<file path="src/rtl/ram_pkg.sv">
// Shared definitions for the burst front-end and the single-port RAM it drives.
package ram_pkg;

  localparam int RAM_ADDR_W = 10;
  localparam int RAM_DATA_W = 8;
  localparam int RAM_LEN_W  = 8;

  typedef logic [1:0] state_t;

  localparam logic [1:0] ST_IDLE  = 2'd0;
  localparam logic [1:0] ST_WRITE = 2'd1;
  localparam logic [1:0] ST_READ  = 2'd2;
  localparam logic [1:0] ST_DRAIN = 2'd3;

endpackage

</file>
<file path="src/rtl/ram_burst_ctrl_if.sv">
// Command, write-data and read-data streams between a burst client and ram_burst_ctrl.
// Every stream transfers exactly on a clock edge where valid && ready are both high;
// a source holds valid and its payload stable until that edge, and ready may depend on state only.
interface ram_burst_ctrl_if #(
  parameter int ADDR_W = ram_pkg::RAM_ADDR_W,
  parameter int DATA_W = ram_pkg::RAM_DATA_W,
  parameter int LEN_W  = ram_pkg::RAM_LEN_W
) ();

  logic              cmd_valid;
  logic              cmd_ready;
  logic              cmd_write;
  logic [ADDR_W-1:0] cmd_addr;
  logic [LEN_W-1:0]  cmd_len;

  logic              wdata_valid;
  logic              wdata_ready;
  logic [DATA_W-1:0] wdata;

  logic              rdata_valid;
  logic              rdata_ready;
  logic [DATA_W-1:0] rdata;
  logic              rdata_last;

  modport master (
    output cmd_valid, cmd_write, cmd_addr, cmd_len, wdata_valid, wdata, rdata_ready,
    input  cmd_ready, wdata_ready, rdata_valid, rdata, rdata_last
  );

  modport slave (
    input  cmd_valid, cmd_write, cmd_addr, cmd_len, wdata_valid, wdata, rdata_ready,
    output cmd_ready, wdata_ready, rdata_valid, rdata, rdata_last
  );

endinterface

</file>
<file path="src/rtl/ram_rd_skid.sv">
// Two-entry FIFO holding {last, data} read beats; the head entry sits in e0.
module ram_rd_skid #(
  parameter int W = 9
) (
  input  logic         clk,
  input  logic         rst,
  input  logic         push,
  input  logic [W-1:0] push_data,
  input  logic         pop,
  output logic [W-1:0] head,
  output logic [1:0]   count
);

  logic [W-1:0] e0;
  logic [W-1:0] e1;
  logic [1:0]   cnt;

  assign head  = e0;
  assign count = cnt;

  always_ff @(posedge clk) begin
    if (rst) begin
      e0  <= '0;
      e1  <= '0;
      cnt <= 2'd0;
    end else begin
      case ({push, pop})
        2'b10: begin
          if (cnt == 2'd0) e0 <= push_data;
          else             e1 <= push_data;
          cnt <= cnt + 2'd1;
        end
        2'b01: begin
          e0  <= e1;
          cnt <= cnt - 2'd1;
        end
        // Simultaneous push/pop keeps the count; the new beat lands behind the survivor.
        2'b11: begin
          if (cnt == 2'd1) begin
            e0 <= push_data;
          end else begin
            e0 <= e1;
            e1 <= push_data;
          end
        end
        default: ;
      endcase
    end
  end

endmodule

</file>
<file path="src/rtl/ram_burst_ctrl.sv">
// Burst front-end for the single-port RAM: streams write bursts in, and streams read
// bursts out through a 2-entry skid buffer that absorbs RAM latency and backpressure.
module ram_burst_ctrl
  import ram_pkg::*;
#(
  parameter int ADDR_W = RAM_ADDR_W,
  parameter int DATA_W = RAM_DATA_W,
  parameter int LEN_W  = RAM_LEN_W
) (
  input  logic              clk,
  input  logic              rst,
  ram_burst_ctrl_if.slave   bus,
  output logic              busy,
  output logic [1:0]        state_dbg,
  output logic              ram_rd,
  output logic              ram_wr,
  output logic [ADDR_W-1:0] ram_addr,
  output logic [DATA_W-1:0] ram_din,
  input  logic [DATA_W-1:0] ram_dout
);

  localparam logic [LEN_W:0]    BEAT_ONE = 1;
  localparam logic [ADDR_W-1:0] ADDR_ONE = 1;

  state_t            state;
  logic [ADDR_W-1:0] cur_addr;
  logic [LEN_W-1:0]  len_q;
  logic [LEN_W:0]    beat_cnt;
  logic [LEN_W:0]    issued;
  logic [LEN_W:0]    len_total;
  logic              inflight;
  logic              inflight_last;
  logic [1:0]        fifo_count;
  logic [DATA_W:0]   fifo_head;
  logic              pop;
  logic              last_beat;
  logic              last_issue;
  logic [2:0]        occ;

  assign len_total  = {1'b0, len_q} + BEAT_ONE;
  assign last_beat  = (beat_cnt + BEAT_ONE) == len_total;
  assign last_issue = (issued + BEAT_ONE) == len_total;

  assign bus.rdata_valid       = fifo_count != 2'd0;
  assign {bus.rdata_last, bus.rdata} = fifo_head;
  assign pop = bus.rdata_valid && bus.rdata_ready;

  // Occupancy the buffer will have after this edge if no new read is issued.
  assign occ = {1'b0, fifo_count} + {2'b00, inflight} - {2'b00, pop};

  assign bus.cmd_ready   = state == ST_IDLE;
  assign bus.wdata_ready = state == ST_WRITE;
  assign ram_wr    = (state == ST_WRITE) && bus.wdata_valid;
  assign ram_rd    = (state == ST_READ) && (issued < len_total) && (occ < 3'd2);
  assign ram_addr  = cur_addr;
  assign ram_din   = (state == ST_WRITE) ? bus.wdata : '0;
  assign busy      = state != ST_IDLE;
  assign state_dbg = state;

  always_ff @(posedge clk) begin
    if (rst) begin
      state         <= ST_IDLE;
      cur_addr      <= '0;
      len_q         <= '0;
      beat_cnt      <= '0;
      issued        <= '0;
      inflight      <= 1'b0;
      inflight_last <= 1'b0;
    end else begin
      inflight      <= ram_rd;
      inflight_last <= ram_rd && last_issue;
      case (state)
        ST_IDLE: begin
          if (bus.cmd_valid) begin
            cur_addr <= bus.cmd_addr;
            len_q    <= bus.cmd_len;
            beat_cnt <= '0;
            issued   <= '0;
            state    <= bus.cmd_write ? ST_WRITE : ST_READ;
          end
        end
        ST_WRITE: begin
          if (ram_wr) begin
            cur_addr <= cur_addr + ADDR_ONE;
            beat_cnt <= beat_cnt + BEAT_ONE;
            if (last_beat) state <= ST_IDLE;
          end
        end
        ST_READ: begin
          if (ram_rd) begin
            cur_addr <= cur_addr + ADDR_ONE;
            issued   <= issued + BEAT_ONE;
            if (last_issue) state <= ST_DRAIN;
          end
        end
        ST_DRAIN: begin
          if ((fifo_count == 2'd0) && !inflight) state <= ST_IDLE;
        end
        default: state <= ST_IDLE;
      endcase
    end
  end

  ram_rd_skid #(.W(DATA_W + 1)) u_skid (
    .clk       (clk),
    .rst       (rst),
    .push      (inflight),
    .push_data ({inflight_last, ram_dout}),
    .pop       (pop),
    .head      (fifo_head),
    .count     (fifo_count)
  );

endmodule
</file>
<file path="src/flat_wrapper.sv">
// flat-port wrapper written by rule: the top's interface ports become plain ports
module ram_burst_ctrl_flat import ram_pkg::*;
#(
  parameter int ADDR_W = RAM_ADDR_W,
  parameter int DATA_W = RAM_DATA_W,
  parameter int LEN_W  = RAM_LEN_W
)
  (clk, rst, busy, state_dbg, ram_rd, ram_wr, ram_addr, ram_din, ram_dout, bus_cmd_valid, bus_cmd_write, bus_cmd_addr, bus_cmd_len, bus_wdata_valid, bus_wdata, bus_rdata_ready, bus_cmd_ready, bus_wdata_ready, bus_rdata_valid, bus_rdata, bus_rdata_last);
  ram_burst_ctrl_if #(.ADDR_W(ADDR_W), .DATA_W(DATA_W), .LEN_W(LEN_W)) bus_i ();
  input  logic clk;
  input  logic rst;
  output logic busy;
  output logic [1:0] state_dbg;
  output logic ram_rd;
  output logic ram_wr;
  output logic [ADDR_W-1:0] ram_addr;
  output logic [DATA_W-1:0] ram_din;
  input  logic [DATA_W-1:0] ram_dout;
  input wire logic [$bits(bus_i.cmd_valid)-1:0] bus_cmd_valid;
  input wire logic [$bits(bus_i.cmd_write)-1:0] bus_cmd_write;
  input wire logic [$bits(bus_i.cmd_addr)-1:0] bus_cmd_addr;
  input wire logic [$bits(bus_i.cmd_len)-1:0] bus_cmd_len;
  input wire logic [$bits(bus_i.wdata_valid)-1:0] bus_wdata_valid;
  input wire logic [$bits(bus_i.wdata)-1:0] bus_wdata;
  input wire logic [$bits(bus_i.rdata_ready)-1:0] bus_rdata_ready;
  output wire logic [$bits(bus_i.cmd_ready)-1:0] bus_cmd_ready;
  output wire logic [$bits(bus_i.wdata_ready)-1:0] bus_wdata_ready;
  output wire logic [$bits(bus_i.rdata_valid)-1:0] bus_rdata_valid;
  output wire logic [$bits(bus_i.rdata)-1:0] bus_rdata;
  output wire logic [$bits(bus_i.rdata_last)-1:0] bus_rdata_last;
  assign bus_i.cmd_valid = bus_cmd_valid;
  assign bus_i.cmd_write = bus_cmd_write;
  assign bus_i.cmd_addr = bus_cmd_addr;
  assign bus_i.cmd_len = bus_cmd_len;
  assign bus_i.wdata_valid = bus_wdata_valid;
  assign bus_i.wdata = bus_wdata;
  assign bus_i.rdata_ready = bus_rdata_ready;
  assign bus_cmd_ready = bus_i.cmd_ready;
  assign bus_wdata_ready = bus_i.wdata_ready;
  assign bus_rdata_valid = bus_i.rdata_valid;
  assign bus_rdata = bus_i.rdata;
  assign bus_rdata_last = bus_i.rdata_last;
  ram_burst_ctrl #(.ADDR_W(ADDR_W), .DATA_W(DATA_W), .LEN_W(LEN_W)) u_core (.clk(clk), .rst(rst), .bus(bus_i), .busy(busy), .state_dbg(state_dbg), .ram_rd(ram_rd), .ram_wr(ram_wr), .ram_addr(ram_addr), .ram_din(ram_din), .ram_dout(ram_dout));
endmodule
</file>
<file path="config.mk">
export PLATFORM = asap7
export DESIGN_NAME = ram_burst_ctrl_flat
export DESIGN_NICKNAME = d
export VERILOG_FILES = /design/src/rtl/ram_pkg.sv /design/src/rtl/ram_burst_ctrl_if.sv /design/src/rtl/ram_rd_skid.sv /design/src/rtl/ram_burst_ctrl.sv /design/src/flat_wrapper.sv
export SDC_FILE = /design/constraint.sdc
export NUM_CORES = 1
export LEC_CHECK = 0
export ABC_CLOCK_PERIOD_IN_PS = 290
export BUFFER_PORTS_ARGS = -buffer_cell BUFx2_ASAP7_75t_R
export CAP_MARGIN = 30
export CORE_MARGIN = 1
export CORE_UTILIZATION = 52
export CORNER = BC
export DETAILED_ROUTE_END_ITERATION = 6
export HOLD_SLACK_MARGIN = 10.0
export PLACE_DENSITY = 0.78
export SYNTH_ARGS = -nofsm -noshare
export SYNTH_HDL_FRONTEND = slang
export SYNTH_SLANG_ARGS = --single-unit
</file>
<file path="constraint.sdc">
# times in ps, capacitances in fF
create_clock -name clk -period 290 [get_ports clk]
set_clock_uncertainty 15 [all_clocks]
set_input_delay 14.5 -clock clk [delete_from_list [all_inputs] [get_ports clk]]
set_output_delay 14.5 -clock clk [all_outputs]
set_load 3 [all_outputs]
</file>
<file path="asap7_excerpts/config.mk">
# From asap7/config.mk (excerpt)
# A value set with ?= is a default, which the design's own settings replace.
export DONT_USE_CELLS          = *x1p*_ASAP7* *xp*_ASAP7*
export DONT_USE_CELLS          += SDF* ICG*
export MIN_ROUTING_LAYER       ?= M2
export MIN_CLK_ROUTING_LAYER   ?= M4
export MAX_ROUTING_LAYER       ?= M7
</file>
<file path="asap7_excerpts/tech.lef">
# From asap7/lef/asap7_tech_1x_201209.lef (excerpt)
LAYER M1
  TYPE ROUTING ;
  DIRECTION VERTICAL ;
  PITCH 0.036 ;
  WIDTH 0.018 ;
END M1
LAYER M2
  TYPE ROUTING ;
  DIRECTION HORIZONTAL ;
  WIDTH 0.018 ;
  PITCH 0.045 0.036 ;
END M2
LAYER M3
  TYPE ROUTING ;
  DIRECTION VERTICAL ;
  PITCH 0.036 ;
  WIDTH 0.018 ;
END M3
LAYER M4
  TYPE ROUTING ;
  DIRECTION HORIZONTAL ;
  PITCH 0.048 ;
  WIDTH 0.024 ;
END M4
LAYER M5
  TYPE ROUTING ;
  DIRECTION VERTICAL ;
  PITCH 0.048 ;
  WIDTH 0.024 ;
END M5
LAYER M6
  TYPE ROUTING ;
  DIRECTION HORIZONTAL ;
  PITCH 0.064 ;
  WIDTH 0.032 ;
END M6
LAYER M7
  TYPE ROUTING ;
  DIRECTION VERTICAL ;
  PITCH 0.064 ;
  WIDTH 0.032 ;
  TYPE ROUTING ;
  DIRECTION VERTICAL ;
END M7
# From asap7/lef/asap7sc7p5t_28_R_1x_220121a.lef (excerpt)
SITE asap7sc7p5t
  CLASS CORE ;
  SIZE 0.054 BY 0.270 ;
END asap7sc7p5t
</file>
<file path="asap7_excerpts/setRC.tcl">
# From asap7/setRC.tcl (excerpt)
# Resistance in kohm and capacitance in fF, per um of wire. Final timing uses extracted values instead.
set_layer_rc -layer M2 -resistance 4.62311E-02 -capacitance 1.84542E-01
set_layer_rc -layer M3 -resistance 3.63251E-02 -capacitance 1.53955E-01
set_layer_rc -layer M4 -resistance 2.03083E-02 -capacitance 1.89434E-01
set_layer_rc -layer M5 -resistance 1.93005E-02 -capacitance 1.71593E-01
set_layer_rc -layer M6 -resistance 1.18619E-02 -capacitance 1.76146E-01
set_layer_rc -layer M7 -resistance 1.25311E-02 -capacitance 1.47030E-01
set_wire_rc -signal -resistance 3.23151E-02 -capacitance 1.73323E-01
set_wire_rc -clock -resistance 5.13971E-02 -capacitance 1.44549E-01
</file>
<file path="asap7_excerpts/cells.lib">
/* Excerpt of the cell library that the flow read, with its values unchanged. It holds, for a
   selection of cell families, the type with the most instances after synthesis (run 1). Some cells
   of the worst setup path after synthesis (run 1) are included. Some of that path's arcs have their
   delay table, in full. Units and nominal conditions, the same in each file, are given once.
   Everything else is left out. */
/* asap7/lib/NLDM/asap7sc7p5t_AO_RVT_FF_nldm_211120.lib.gz */
library (asap7sc7p5t_AO_RVT_FF_nldm_211120) {
  delay_model : table_lookup;
  capacitive_load_unit (1,ff);
  leakage_power_unit : "1pW";
  time_unit : "1ps";
  voltage_unit : "1V";
  nom_temperature : 0;
  nom_voltage : 0.77;
  operating_conditions (PVT_0P77V_0C) {
    process : 1;
    temperature : 0;
    voltage : 0.77;
  }
  cell (AO21x1_ASAP7_75t_R) {
    area : 0.08748;
    leakage_power () {
      value : 82.0151;
    }
    pin (Y) {
      direction : output;
      function : "(A1 * A2) + (B)";
    }
    pin (A1) {
      direction : input;
      capacitance : 0.620008;
    }
    pin (A2) {
      direction : input;
      capacitance : 0.634173;
    }
    pin (B) {
      direction : input;
      capacitance : 0.634463;
    }
  }
}
/* asap7/lib/NLDM/asap7sc7p5t_INVBUF_RVT_FF_nldm_220122.lib.gz */
library (asap7sc7p5t_INVBUF_RVT_FF_nldm_211120) {
  lu_table_template (delay_template_7x7_x1) {
    variable_1 : input_net_transition;
    variable_2 : total_output_net_capacitance;
  }
  cell (BUFx2_ASAP7_75t_R) {
    area : 0.0729;
    pin (Y) {
      direction : output;
      function : "A";
      timing () {
        related_pin : "A";
        timing_sense : positive_unate;
        timing_type : combinational;
        cell_fall (delay_template_7x7_x1) {
          index_1 ("5, 10, 20, 40, 80, 160, 320");
          index_2 ("1.44, 2.88, 5.76, 11.52, 23.04, 46.08, 92.16");
          values ( \
            "13.3951, 15.6055, 19.421, 26.363, 39.8217, 66.6058, 120.096", \
            "15.033, 17.2451, 21.0313, 27.9712, 41.4448, 68.2199, 121.71", \
            "18.1586, 20.3794, 24.1683, 31.066, 44.5322, 71.325, 124.821", \
            "22.9131, 25.2633, 29.1814, 36.1697, 49.6531, 76.4239, 129.922", \
            "29.5341, 32.0679, 36.0939, 43.2757, 56.7233, 83.4518, 136.725", \
            "38.7051, 41.5085, 45.8997, 53.2235, 66.7106, 93.3994, 146.873", \
            "51.8613, 55.0698, 59.9474, 67.7138, 81.4166, 108.192, 161.789" \
          );
        }
      }
    }
    pin (A) {
      direction : input;
      capacitance : 0.577042;
    }
  }
  cell (INVx1_ASAP7_75t_R) {
    area : 0.04374;
    leakage_power () {
      value : 32.6162;
    }
    pin (Y) {
      direction : output;
      function : "!A";
    }
    pin (A) {
      direction : input;
      capacitance : 0.683716;
    }
  }
}
/* asap7/lib/NLDM/asap7sc7p5t_SIMPLE_RVT_FF_nldm_211120.lib.gz */
library (asap7sc7p5t_SIMPLE_RVT_FF_nldm_250407) {
  lu_table_template (delay_template_7x7) {
    variable_1 : input_net_transition;
    variable_2 : total_output_net_capacitance;
  }
  cell (AND5x1_ASAP7_75t_R) {
    area : 0.11664;
    pin (Y) {
      direction : output;
      function : "(A * B * C * D * E)";
      timing () {
        related_pin : "D";
        timing_sense : positive_unate;
        timing_type : combinational;
        cell_rise (delay_template_7x7) {
          index_1 ("5, 10, 20, 40, 80, 160, 320");
          index_2 ("5.76, 11.52, 23.04, 46.08, 92.16, 184.32, 368.64");
          values ( \
            "42.9185, 58.836, 89.3039, 149.713, 270.381, 511.611, 994.218", \
            "43.6827, 59.6158, 90.0994, 150.503, 271.18, 512.439, 995.012", \
            "45.0067, 60.9195, 91.405, 151.814, 272.504, 513.751, 996.309", \
            "47.126, 63.0928, 93.5832, 153.995, 274.685, 515.939, 998.502", \
            "50.1902, 66.3245, 96.971, 157.379, 278.068, 519.279, 1001.85", \
            "54.5747, 70.8644, 101.591, 162.296, 282.972, 524.229, 1006.7", \
            "60.6272, 77.1725, 108.086, 168.774, 289.742, 531.013, 1013.56" \
          );
        }
      }
    }
    pin (A) {
      direction : input;
      capacitance : 0.565781;
    }
    pin (B) {
      direction : input;
      capacitance : 0.521039;
    }
    pin (C) {
      direction : input;
      capacitance : 0.519626;
    }
    pin (D) {
      direction : input;
      capacitance : 0.519304;
    }
    pin (E) {
      direction : input;
      capacitance : 0.560405;
    }
  }
  cell (NAND2x1_ASAP7_75t_R) {
    area : 0.08748;
    cell_leakage_power : 73.0228;
    leakage_power () {
      value : 73.0228;
    }
    pin (Y) {
      direction : output;
      function : "(!A) + (!B)";
    }
    pin (A) {
      direction : input;
      capacitance : 1.07898;
    }
    pin (B) {
      direction : input;
      capacitance : 1.08055;
    }
  }
  cell (OR4x1_ASAP7_75t_R) {
    area : 0.10206;
    pin (Y) {
      direction : output;
      function : "(A) + (B) + (C) + (D)";
      timing () {
        related_pin : "C";
        timing_sense : positive_unate;
        timing_type : combinational;
        cell_fall (delay_template_7x7) {
          index_1 ("5, 10, 20, 40, 80, 160, 320");
          index_2 ("0.72, 1.44, 2.88, 5.76, 11.52, 23.04, 46.08");
          values ( \
            "25.011, 27.8934, 32.5978, 40.5182, 54.6336, 81.568, 134.871", \
            "25.9044, 28.7735, 33.4832, 41.4054, 55.5268, 82.4623, 135.765", \
            "27.6714, 30.5369, 35.2469, 43.1719, 57.2928, 84.2386, 137.544", \
            "30.6466, 33.6204, 38.3894, 46.3987, 60.5524, 87.5018, 140.802", \
            "35.292, 38.3431, 43.2666, 51.441, 65.8672, 92.9728, 146.29", \
            "43.4682, 46.7068, 51.8352, 60.2463, 74.8031, 102.075, 155.58", \
            "58.0273, 61.5575, 67.1063, 75.9418, 90.8791, 118.162, 171.656" \
          );
        }
      }
    }
    pin (A) {
      direction : input;
      capacitance : 0.65693;
    }
    pin (B) {
      direction : input;
      capacitance : 0.613645;
    }
    pin (C) {
      direction : input;
      capacitance : 0.612334;
    }
    pin (D) {
      direction : input;
      capacitance : 0.630443;
    }
  }
}
/* asap7/lib/NLDM/asap7sc7p5t_SEQ_RVT_FF_nldm_220123.lib */
library (asap7sc7p5t_SEQ_RVT_FF_nldm_220123) {
  cell (DFFHQNx1_ASAP7_75t_R) {
    area : 0.2916;
    leakage_power () {
      value : 150.698;
    }
    pin (QN) {
      direction : output;
      function : "IQN";
    }
    pin (CLK) {
      direction : input;
      capacitance : 0.52201;
    }
    pin (D) {
      direction : input;
      capacitance : 0.62135;
    }
    ff (IQN,IQNN) {
      clocked_on : "CLK";
      next_state : "!D";
    }
  }
}
</file>
After elaboration in Yosys (flattened, before gate mapping)

Index checks and enable logic that the tools add are counted.

Bits in registers: 60
Input port bits: 40
Output and inout port bits: 35
Word-level logic and storage cells: 87

Add/subtract/negate cells: 8
$lt $le $gt $ge: 2
Equality and inequality tests: 18
Muxes and demuxes: 25
Reduce and logical (&&, ||, !) cells: 24

Operators by type and width:

| operator                | count |
|---|---|
| $mux W9                 | 7 |
| $pmux W9 S2             | 3 |
| $mux W10                | 3 |
| $pmux W10 S3            | 1 |
| $pmux W9 S3             | 1 |
| $add A9 B1 Y9 const B   | 2 |
| $eq A9 B9 Y1            | 2 |
| $mux W2                 | 7 |
| $reduce_bool A2 Y1      | 6 |
| $add A10 B1 Y10 const B | 1 |
| $ne A2 B2 Y1 const B    | 5 |
| $add A8 B1 Y9 const B   | 1 |
| $lt A9 B9 Y1            | 1 |
| $reduce_and A3 Y1       | 3 |
| $eq A2 B2 Y1 const B    | 4 |
| $mux W8                 | 1 |
| $ne A2 B1 Y1 const B    | 4 |
| $pmux W2 S4             | 1 |
| $eq A2 B1 Y1 const B    | 3 |
| $logic_and A1 B1 Y1     | 6 |
| $reduce_and A6 Y1       | 1 |
| $reduce_bool A3 Y1      | 2 |
| $logic_not A2 Y1        | 2 |
| $pmux W2 S2             | 1 |
| other kinds (8)         | 9 |

Depth between registers and ports, before layout

Gate-level depths: netlist (run 1).

Depth in word-level cells: 7
Mapped depth: 11
Gate-level depth less buffers: 9

By module

A second synthesis (run 1) with hierarchy kept.

Cells, all modules: 501
Area total of the unflattened synthesis: 60.201 sq um

Modules (own cells, without submodules):

| module         | times used | cells an instance | area an instance (sq um) |
|---|---|---|---|
| ram_burst_ctrl | 1          | 404               | 47.181 |
| ram_rd_skid    | 1          | 97                | 13.020 |

Worst setup path before layout (run 1)

No wires, ideal clock.

Path kind: reg-to-reg
From: register u_core.issued[2]
To: register u_core.state[1], in the netlist u_core.state_dbg[1]
Library setup time: 15.3 ps
Arrival time: 265.5 ps
Data required time: 259.7 ps
Setup slack: -5.8 ps
Stages on the path, launching flop included: 11
Buffers on the path: 2
Period minus slack after synthesis: 295.8 ps
Cell sequence: DFFHQNx1 -> BUFx2 -> OR4x1 -> BUFx3 -> XNOR2x2 -> XNOR2x2 -> AND5x1 -> AND5x1 -> OA31x2 -> AND4x1 -> OA211x2

Word-level cells in the longest chain between the ends: 5
Elaborated cells on any way between the ends: 8
Classes of those cells: add/sub (1); order compare (1); eq/ne (3); reduce/logical (3)

RTL lines:

| element                                                               | line                 | text |
|---|---|---|
| from (decl)                                                           | ram_burst_ctrl.sv:29 | `logic [LEN_W:0] issued;` |
| from (signal assigned)                                                | ram_burst_ctrl.sv:92 | `issued <= issued + BEAT_ONE;` |
| parallel branches: the longest is 4 deep, another holds $add A9 B1 Y9 | -                    |  |
| $reduce_and A6 Y1 (no source line) *                                  | -                    |  |
| to (signal assigned)                                                  | ram_burst_ctrl.sv:79 | `state <= bus.cmd_write ? ST_WRITE : ST_READ;` |
| to (decl)                                                             | ram_burst_ctrl.sv:25 | `state_t state;` |

Mark *: on every way between the ends.
A chain may end at the register's enable or synchronous reset.

Worst setup path after layout (run 1)

From: register u_core.len_q[1]
To: output ram_rd

Word-level cells in the longest chain between the ends: 4

RTL lines:

| element                          | line                 | text |
|---|---|---|
| from (decl)                      | ram_burst_ctrl.sv:27 | `logic [LEN_W-1:0] len_q;` |
| from (signal assigned)           | ram_burst_ctrl.sv:76 | `len_q <= bus.cmd_len;` |
| $add A8 B1 Y9                    | ram_burst_ctrl.sv:40 | `assign len_total = {1'b0, len_q} + BEAT_ONE;` |
| $lt A9 B9 Y1                     | ram_burst_ctrl.sv:54 | `assign ram_rd = (state == ST_READ) && (issued < len_total) && (occ < 3'd2);` |
| $logic_and A1 B1 Y1 (2 in a row) | ram_burst_ctrl.sv:54 |  |
| to (decl)                        | flat_wrapper.sv:14   | `output logic ram_rd;` |

No other way between the ends.

Use of the excerpt's cells after synthesis (run 1)

Instances and area:

| library cell     | count | area (sq um) |
|---|---|---|
| DFFHQNx1         | 60    | 17.496 |
| INVx1            | 51    | 2.231 |
| AO21x1           | 46    | 4.024 |
| NAND2x1          | 33    | 2.887 |
| BUFx2            | 33    | 2.406 |
| OR4x1            | 6     | 0.612 |
| AND5x1           | 3     | 0.350 |
| other types (33) | 275   | 31.041 |
| total            | 507   | 61.046 |

Worst setup path after synthesis (run 1), arc by arc

No wires, ideal clock.

Path kind: reg-to-reg
Clock arrival at the launching flip-flop: 0.0 ps

Arcs:

| library cell | arc     | edge in and out | input transition (ps) | output load (fF) | arc delay (ps) | output arrival (ps) |
|---|---|---|---|---|---|---|
| DFFHQNx1     | CLK->QN | rise->fall      | 0.0                   | 0.58             | 30.0           | 30.0 |
| BUFx2        | A->Y    | fall->fall      | 12.0                  | 6.46             | 22.5           | 52.5 |
| OR4x1        | C->Y    | fall->fall      | 19.0                  | 0.69             | 27.4           | 79.9 |
| BUFx3        | A->Y    | fall->fall      | 10.0                  | 8.01             | 20.0           | 99.9 |
| XNOR2x2      | B->Y    | fall->rise      | 16.4                  | 1.01             | 22.8           | 122.6 |
| XNOR2x2      | B->Y    | rise->rise      | 7.9                   | 0.56             | 19.8           | 142.4 |
| AND5x1       | A->Y    | rise->rise      | 6.4                   | 1.13             | 26.2           | 168.6 |
| AND5x1       | D->Y    | rise->rise      | 14.7                  | 1.16             | 31.6           | 200.2 |
| OA31x2       | A3->Y   | rise->rise      | 14.9                  | 3.51             | 24.7           | 224.9 |
| AND4x1       | C->Y    | rise->rise      | 15.9                  | 0.57             | 22.2           | 247.1 |
| OA211x2      | A2->Y   | rise->rise      | 9.6                   | 0.62             | 18.4           | 265.5 |

Arrival time: 265.5 ps
Data required time: 259.7 ps
Setup slack: -5.8 ps

==> results.json, run 1 <==
{
  "grt_pass1_wl_mm": 2.35,
  "hp-start": "bus_cmd_addr[8]",
  "core_sq_um": 114,
  "sw_frac_of_total": 0.383,
  "setup_viol": 4,
  "startpoint_type": "register",
  "clkPwrFrac": 0.198,
  "rsz0062_at_grt": "yes",
  "seqPwrFrac": 0.262,
  "clock.fmax_ghz": 3.41,
  "combPwrFrac": 0.539,
  "final_antenna_net_count": 0,
  "synth_compound_area_frac": 0.295,
  "r2r_start": "u_core.len_q[1]",
  "fin_nets": 760,
  "worstRegToRegCells": 11,
  "min_path_type": "input pin to register",
  "intPower_w": 0.00112,
  "drv_cap": 0,
  "drc": 0,
  "worstMarginPinSlew_ps": 112,
  "ys_types": 40,
  "die_w_um": 12.8,
  "synth-simple-area-share": 0.262,
  "hpwlAfterDp_um": 972,
  "ctsLongestPathBuffers": 2,
  "min_period_ps": 293,
  "wl_m4_um": 125,
  "max_stage_delay_ps": 41,
  "ys.flop_type": "DFFHQNx1",
  "p_leak_nw": 57.1,
  "synth_cells": 507,
  "worst-path-max-fanout": 6,
  "clock_sinks": 60,
  "min_period_over_period": 1.01,
  "final_core_util": 0.723,
  "ir_drop_uv": 13800,
  "clock_latency_ps": 48,
  "start_util": 0.537,
  "power_density_nw_per_um2": 22000,
  "final_common_cell": "BUFx2",
  "drive_gt1_frac": 0.543,
  "synth_adder_area_share": 0.00430,
  "portBuffers": 74,
  "avgSynthCellArea_sq_um": 0.120,
  "clock-root-buffer": "BUFx4",
  "slew_violations": 0,
  "cts_buffers": 9,
  "synth_nets": 547,
  "grt_pass1_vias": 5299,
  "vias": 5425,
  "drtIter0Drc": 105,
  "die_area_sq_um": 165,
  "post_drt_wl_per_cell_um": 1.80,
  "track_usage": 0.109,
  "gp_congestion": 0.560,
  "cp_slowest_cell": "OR4x2",
  "violations": "setup timing",
  "critPathLaunch": "u_core.len_q[1]",
  "crit_top_cell": "BUFx6f",
  "syn_area_sq_um": 61.0,
  "m3WireLength_um": 787,
  "slew_headroom": 0.650,
  "mostFrequentLayoutCells": "186 x BUFx2, 56 x DFFHQNx1, 51 x INVx1, 51 x BUFx3, 46 x AO21x1",
  "die_y_um": 12.8,
  "dr.pass1.iters": 3,
  "routed_wl_mm": 1.44,
  "cts_tree": "done",
  "outcome": "finished, violations left",
  "overflow": 0,
  "via_per_inst": 6.76,
  "diodes": 0,
  "total_power_w": 0.00181,
  "m2_length_um": 471,
  "required_ps": 261,
  "timing.final.ws_setup_ps": -3.20,
  "row_count": 39,
  "clkTransAtPathRegs_ps": 18,
  "cts.htree.levels": 3,
  "setup.worst_path.class": "register to primary output",
  "holdPathStages": 6,
  "worstPathCellList": "OR4x2 > BUFx6f > OR3x1 > OA22x2 > AND2x2 > AO211x2 > NAND2x2 > INVx3 > BUFx6f",
  "hold_viol": 0,
  "ys_seq_area_frac": 0.287,
  "endpoint_kind": "primary output",
  "crit_arrival_ps": 264,
  "area_delta_synth_final_pct": 34.6,
  "async_reset_ff_frac": 0,
  "p_switching_w": 0.000693,
  "boundaryPins": 75,
  "ys_ff_latch": 60,
  "synth_comb_area_leader": "compound AO/OA/AOI/OAI gates",
  "synth_xor_xnor_area_share": 0.0604,
  "grt_start_max_net_pins": 28,
  "yosys_warnings": 1
}
timing repair:
action                                 in CTS  in global routing
pin swaps                                   8                 11
resized for setup                           6                  4
setup buffers                              10                  4
endpoints found under the hold margin      56                  0
hold buffers                              113                  0
setup endpoints to repair                   1                 21
worst paths after layout:
kind / to / slack, ps
worst min register to register: u_core.beat_cnt[7] / 35
worst max register to register: u_core.issued[1] / -3
worst max-delay path: ram_rd / -3
worst min-delay path: u_core.ram_addr[8] / 13
worst max-delay path, delay by kind of cell (launching register included):
family	cells	cell delay, ps
AO/OA/AOI/OAI	2	41
buffers and inverters	3	40
flip-flops	1	40
AND/OR/NAND/NOR	4	93
power by group through the flow:
stage          logic [W]  registers [W]  clock network, W
6_report        0.000976       0.000475          0.000359
5_1_grt          0.00101       0.000479          0.000371
4_1_cts         0.000957       0.000473          0.000359
3_5_place_dp    0.000864       0.000486                 0
3_3_place_gp    0.000855       0.000485                 0
2_1_floorplan   0.000732       0.000465                 0
per-layer routing:
layer,vias to the layer above,GRT usage,part of all wire
M1,2196,-,-
M2,2847,0.212,0.33
M3,312,0.247,0.55
M4,70,0.0367,0.087
M5,0,0.0319,0.041
M6,0,0,0
M7,-,0,0
registers in the layout, indices dropped and copies added, names as in the netlist, 2 cells and up:
| name | count |
|---|---|
| u_core.u_skid.e1 | 9 |
| u_core.len_q | 8 |
| u_core.ram_addr | 10 |
| u_core.beat_cnt | 9 |
| u_core.state_dbg | 2 |
| u_core.u_skid.count | 2 |
| u_core.u_skid.head | 9 |
| u_core.issued | 9 |
area by class of cell:
| cell class | count | area, sq um |
|---|---|---|
| clock buffers | 13 | 2.26 |
| clock inverters | 3 | 0.525 |
| fillers | 516 | 31.5 |
| inverters | 52 | 2.30 |
| multi-input cells | 354 | 38.4 |
| flip-flops and latches | 60 | 17.6 |
| well taps | 78 | 2.27 |
| repair buffers | 243 | 18.9 |
synthesized netlist by cell type, types with 2 or more instances:
library cell / instances / area share
AND2x2: 32 / 0.046
AND3x1: 18 / 0.026
AO211x2: 2 / 0.0076
DFFHQNx1: 60 / 0.29
AOI22x1: 2 / 0.0048
NOR2x1: 21 / 0.030
NOR3x1: 4 / 0.011
MAJx2: 2 / 0.0043
OR2x2: 18 / 0.026
BUFx3: 4 / 0.0057
AOI21x1: 16 / 0.031
AO21x1: 46 / 0.066
INVx1: 51 / 0.037
OR4x1: 6 / 0.010
AND4x1: 6 / 0.010
OR5x1: 3 / 0.0057
BUFx2: 33 / 0.039
NAND2x1: 33 / 0.047
OA22x2: 2 / 0.0048
OA21x2: 11 / 0.018
OA211x2: 31 / 0.059
OAI21x1: 12 / 0.023
AND5x1: 3 / 0.0057
OR3x1: 25 / 0.036
AOI211x1: 5 / 0.014
BUFx6f: 3 / 0.0072
NAND3x1: 2 / 0.0053
OAI22x1: 10 / 0.024
XOR2x2: 4 / 0.011
AO32x1: 14 / 0.027
XNOR2x2: 19 / 0.050
cell families after synthesis:
kind of cell,after synthesis
adders and majority gates,2
buffers and inverters,93
xor gates and xnor gates,23
AOI/OAI and AO/OA,156
and+or+nand+nor,173
DFF,60
stage by stage:
step	worst slack [ps]	instances	setup TNS [ps]	hold WS [ps]	area, sq um
3_3_place_gp	2.59	660	0	21.9	69.3
6_report	-3.20	803	-7.99	12.8	82.2
4_1_cts	-1.91	799	-3.23	10.7	81.5
3_5_place_dp	-2.40	660	-2.40	22.1	69.3
2_1_floorplan	-3.13	507	-3.13	10.6	61.1
5_1_grt	-10.6	803	-55.9	10.9	82.2
Power figures use the tool's default switching activity.
==> inputs of run 2 (changes only) <==
Settings changed: CAP_MARGIN 30 to 20, MAX_ROUTING_LAYER set to M5.
==> results.json, run 2 (synthesis gave the netlist of run 1 again) <==
{
  "outcome": "finished, violations left",
  "violations": "setup timing",
  "timing.final.ws_setup_ps": -1.17,
  "seqPwrFrac": 0.267,
  "gp_congestion": 0.580,
  "highest_layer": "M5",
  "clock-root-buffer": "BUFx4",
  "ir_drop_uv": 12900,
  "m2_length_um": 483,
  "rsz0062_at_grt": "yes",
  "endpoint_kind": "primary output",
  "worstMarginPinSlew_ps": 111,
  "required_ps": 261,
  "final_common_cell": "BUFx2",
  "clock_sinks": 60,
  "p_switching_w": 0.000685,
  "vias": 5580,
  "routed_wl_mm": 1.47,
  "whs_ps": 12.1,
  "setup.worst_path.class": "register to primary output",
  "grt_pass1_wl_mm": 2.37,
  "area_delta_synth_final_pct": 34.1,
  "p_leak_nw": 57.1,
  "ctsLongestPathBuffers": 2,
  "via_per_inst": 6.92,
  "worst-path-max-fanout": 4,
  "cts.htree.levels": 3,
  "holdPathStages": 6,
  "core_sq_um": 114,
  "fin_nets": 763,
  "min_period_ps": 291,
  "critical-path-top-delay-family": "buffers and inverters",
  "dr.pass1.iters": 3,
  "crit_arrival_ps": 262,
  "track_usage": 0.143,
  "grt_pass1_vias": 5241,
  "startpoint_type": "register",
  "intPower_w": 0.00110,
  "r2r_slack_ps": 1,
  "clock_latency_ps": 48,
  "die_area_sq_um": 165,
  "worstPathCellList": "OR4x2 > BUFx3 > XOR2x2 > BUFx3 > OA211x2 > AO211x2 > NAND2x2 > INVx3 > BUFx6f",
  "diodes": 0,
  "power_density_nw_per_um2": 21800,
  "slew_violations": 0,
  "holdPathEnd": "u_core.ram_addr[9]",
  "r2r_start": "u_core.len_q[1]",
  "overflow": 0,
  "hold_viol": 0,
  "crit_top_cell": "BUFx3",
  "total_power_w": 0.00178,
  "grt_start_max_net_pins": 28,
  "hpwlAfterDp_um": 991,
  "portBuffers": 74,
  "drc": 0,
  "start_util": 0.537,
  "cp_slowest_cell": "OR4x2",
  "drv_cap": 0,
  "mostFrequentLayoutCells": "186 x BUFx2, 56 x BUFx3, 56 x DFFHQNx1, 50 x INVx1, 46 x AO21x1",
  "slew_headroom": 0.653,
  "cts_tree": "done",
  "sw_frac_of_total": 0.384,
  "largest_register_ffs": 10,
  "row_count": 39,
  "min_period_over_period": 1.00,
  "worstRegToRegCells": 11,
  "m3WireLength_um": 804,
  "die_y_um": 12.8,
  "r2r-end": "u_core.issued[8]",
  "die_w_um": 12.8,
  "path_buf_inv": 4,
  "drtIter0Drc": 130,
  "min_path_type": "input pin to register",
  "clock.fmax_ghz": 3.43,
  "combPwrFrac": 0.549,
  "cts_buffers": 9,
  "final_core_util": 0.720,
  "max_stage_delay_ps": 40,
  "final_antenna_net_count": 0,
  "hp-start": "bus_cmd_addr[9]",
  "clkTransAtPathRegs_ps": 16,
  "boundaryPins": 75,
  "post_drt_wl_per_cell_um": 1.83,
  "setup_viol": 1,
  "drive_gt1_frac": 0.547,
  "wl_m4_um": 128,
  "clkPwrFrac": 0.184
}
run 2: area by class of cell:
class | instances | area [sq um]
Multi-Input combinational cell | 354 | 38.2
Fill cell | 555 | 31.9
Timing Repair Buffer | 246 | 19.1
Sequential cell | 60 | 17.6
Inverter | 52 | 2.32
Tap cell | 78 | 2.27
Clock buffer | 13 | 2.10
Clock inverter | 3 | 0.248
run 2: how the worst max path moves through the flow:
| stage | to | cells after the start | slack (ps) | startpoint |
|---|---|---|---|---|
| finish | ram_rd | 9 | -1 | u_core.len_q[1] |
| global route | ram_rd | 9 | -7 | u_core.issued[1] |
| CTS | ram_rd | 9 | -0.4 | u_core.len_q[0] |
| detailed placement | u_core.state_dbg[1] | 9 | -0.1 | u_core.issued[1] |
| global placement | u_core.state_dbg[1] | 9 | 2 | u_core.issued[1] |
| floorplan | u_core.state_dbg[1] | 10 | -3 | u_core.len_q[1] |
run 2: power by group through the flow:
stage	registers (W)	logic [W]	clock network, W
finish	0.000476	0.000979	0.000329
global route	0.000479	0.00102	0.000341
CTS	0.000474	0.000958	0.000331
detailed placement	0.000486	0.000863	0
global placement	0.000485	0.000855	0
floorplan	0.000465	0.000732	0
run 2: repair_timing:
| action | CTS | global route |
|---|---|---|
| hold buffers | 111 | 1 |
| resized for setup | 5 | 5 |
| setup buffers | 14 | 4 |
| pin swaps | 8 | 6 |
| endpoints found under the hold margin | 56 | 1 |
| setup endpoints to repair | 1 | 11 |
run 2: tightest hold or removal path: cells and delay by family:
kind	cells	cell delay [ps]
buf+inv	3	34
simple gates	1	12
compound gates	2	25
run 2: stage by stage:
step / cell area (sq um) / TNS (ps) / worst slack (ps) / instances
6_report: 81.9 / -1.17 / -1.17 / 806
5_1_grt: 81.9 / -19.4 / -7.01 / 806
4_1_cts: 81.2 / -0.411 / -0.411 / 801
3_5_place_dp: 69.3 / -0.0968 / -0.0968 / 660
3_3_place_gp: 69.3 / 0 / 2.34 / 660
2_1_floorplan: 61.1 / -3.13 / -3.13 / 507
run 2: per-layer routing:
metal  track usage  up-vias
M7               -        -
M6               -        0
M5          0.0281        0
M4          0.0357       71
M3           0.251      329
M2           0.213     2978
M1               -     2202
==> inputs of run 3 (changes only) <==
Settings changed: SKIP_CTS_REPAIR_TIMING set to 1.
==> results.json, run 3 (synthesis gave the netlist of run 1 again) <==
{
  "min_path_type": "input pin to register",
  "crit_top_cell": "BUFx3",
  "max_stage_delay_ps": 42,
  "drtIter0Drc": 126,
  "via_per_inst": 6.90,
  "clock_latency_ps": 48,
  "portBuffers": 74,
  "final_common_cell": "BUFx2",
  "grt_pass1_wl_mm": 2.08,
  "outcome": "finished, violations left",
  "power_density_nw_per_um2": 21800,
  "drive_gt1_frac": 0.545,
  "track_usage": 0.125,
  "hp-start": "bus_cmd_addr[9]",
  "slew_violations": 0,
  "clock_sinks": 60,
  "violations": "setup timing",
  "m2_length_um": 478,
  "row_count": 39,
  "wl_m4_um": 128,
  "slew_headroom": 0.651,
  "mostFrequentLayoutCells": "185 x BUFx2, 57 x DFFHQNx1, 55 x BUFx3, 51 x INVx1, 45 x AO21x1",
  "start_util": 0.537,
  "grt_pass1_vias": 4595,
  "holdPathStages": 6,
  "design_area_sq_um": 82.1,
  "grt_start_max_net_pins": 28,
  "whs_ps": 11.9,
  "ctsLongestPathBuffers": 2,
  "m3WireLength_um": 838,
  "clock-root-buffer": "BUFx4",
  "worstPathCellList": "OR4x2 > BUFx3 > XOR2x2 > BUFx3 > OA211x2 > AO211x2 > NAND2x2 > INVx3 > BUFx6f",
  "dr.pass1.iters": 4,
  "r2r_start": "u_core.len_q[0]",
  "dpl-instance-area_sq_um": 69.3,
  "setup.worst_path.class": "register to primary output",
  "ir_drop_uv": 13600,
  "post_drt_wl_per_cell_um": 1.86,
  "diodes": 0,
  "endpoint_kind": "primary output",
  "hpwlAfterDp_um": 991,
  "die_w_um": 12.8,
  "die_area_sq_um": 165,
  "hold_viol": 0,
  "min_period_ps": 300,
  "crit_arrival_ps": 271,
  "final_antenna_net_count": 0,
  "overflow": 0,
  "worst-path-max-fanout": 6,
  "startpoint_type": "register",
  "r2r-end": "u_core.state_dbg[1]",
  "cts_tree": "done",
  "gp_congestion": 0.580,
  "routed_wl_mm": 1.50,
  "die_y_um": 12.8,
  "fillCellCount": 554,
  "cts.htree.levels": 3,
  "cts_buffers": 9,
  "cp_slowest_cell": "OR4x2",
  "core_sq_um": 114,
  "vias": 5559,
  "largest_register_ffs": 10,
  "rsz0062_at_grt": "yes",
  "area_delta_synth_final_pct": 34.4,
  "holdPathEnd": "u_core.ram_addr[9]",
  "final_core_util": 0.722,
  "r2r_slack_ps": -4,
  "p_leak_nw": 57.4,
  "worstMarginPinSlew_ps": 112,
  "drv_cap": 0,
  "required_ps": 261,
  "clock.fmax_ghz": 3.33,
  "drc": 0,
  "worstRegToRegCells": 10,
  "fin_nets": 763,
  "place_inst": 660,
  "boundaryPins": 75,
  "dp_slack_ps": -0.0968,
  "timing.final.ws_setup_ps": -10.4,
  "clkTransAtPathRegs_ps": 16,
  "setup_viol": 3,
  "layout.cells.non_filler": 806,
  "min_period_over_period": 1.04,
  "path_buf_inv": 4,
  "critical-path-top-delay-family": "simple AND/OR/NAND/NOR gates"
}
run 3: cell count changes in the layout (fill, tap and decap cells not counted), sizes merged:
cell,delta
AO211,+1
BUF,-1
run 3: through the flow:
step | setup TNS, ps | power (W)
3_3_place_gp | 0 | 0.00134
2_1_floorplan | -3.13 | 0.00120
3_5_place_dp | -0.0968 | 0.00135
4_1_cts | -43.5 | 0.00167
5_1_grt | -58.1 | 0.00184
6_report | -16.4 | 0.00179
run 3: area by class of cell:
type                    count  area, sq um  share of cell area
clock buffers              13         2.10              0.0256
clock inverters             3        0.248             0.00302
inverters                  52         2.30              0.0281
multi-input cells         355         38.5               0.469
flip-flops and latches     60         17.5               0.214
well taps                  78         2.27              0.0277
repair buffers            245         19.1               0.233
run 3: worst max-delay path by stage:
stage                     cells after the start                   to        startpoint  slack, ps
after floorplan                              10  u_core.state_dbg[1]   u_core.len_q[1]         -3
after global placement                        9  u_core.state_dbg[1]  u_core.issued[1]          2
after detailed placement                      9  u_core.state_dbg[1]  u_core.issued[1]       -0.1
after CTS                                     9               ram_rd   u_core.len_q[3]        -43
after global routing                          9               ram_rd   u_core.len_q[0]        -18
final                                         9               ram_rd   u_core.len_q[0]        -10
run 3: tightest hold or removal path: cells and delay by family:
kind                   cells  cell delay [ps]
buffers and inverters      3               34
AO/OA/AOI/OAI              2               25
AND/OR/NAND/NOR            1               12
run 3: where the power goes:
part	internal (W)	leakage, nW	switching, W
clock network	0.000199	2.05	0.000131
logic	0.000489	45.4	0.000498
registers	0.000414	9.96	0.0000610
total	0.00110	57.4	0.000690
run 3: per-layer routing:
metal	global-route usage	vias up	part of all wire
M1	-	2204	-
M2	0.196	2953	0.32
M3	0.209	325	0.56
M4	0.0333	77	0.085
M5	0.0248	0	0.038
M6	-	0	0
M7	-	-	0
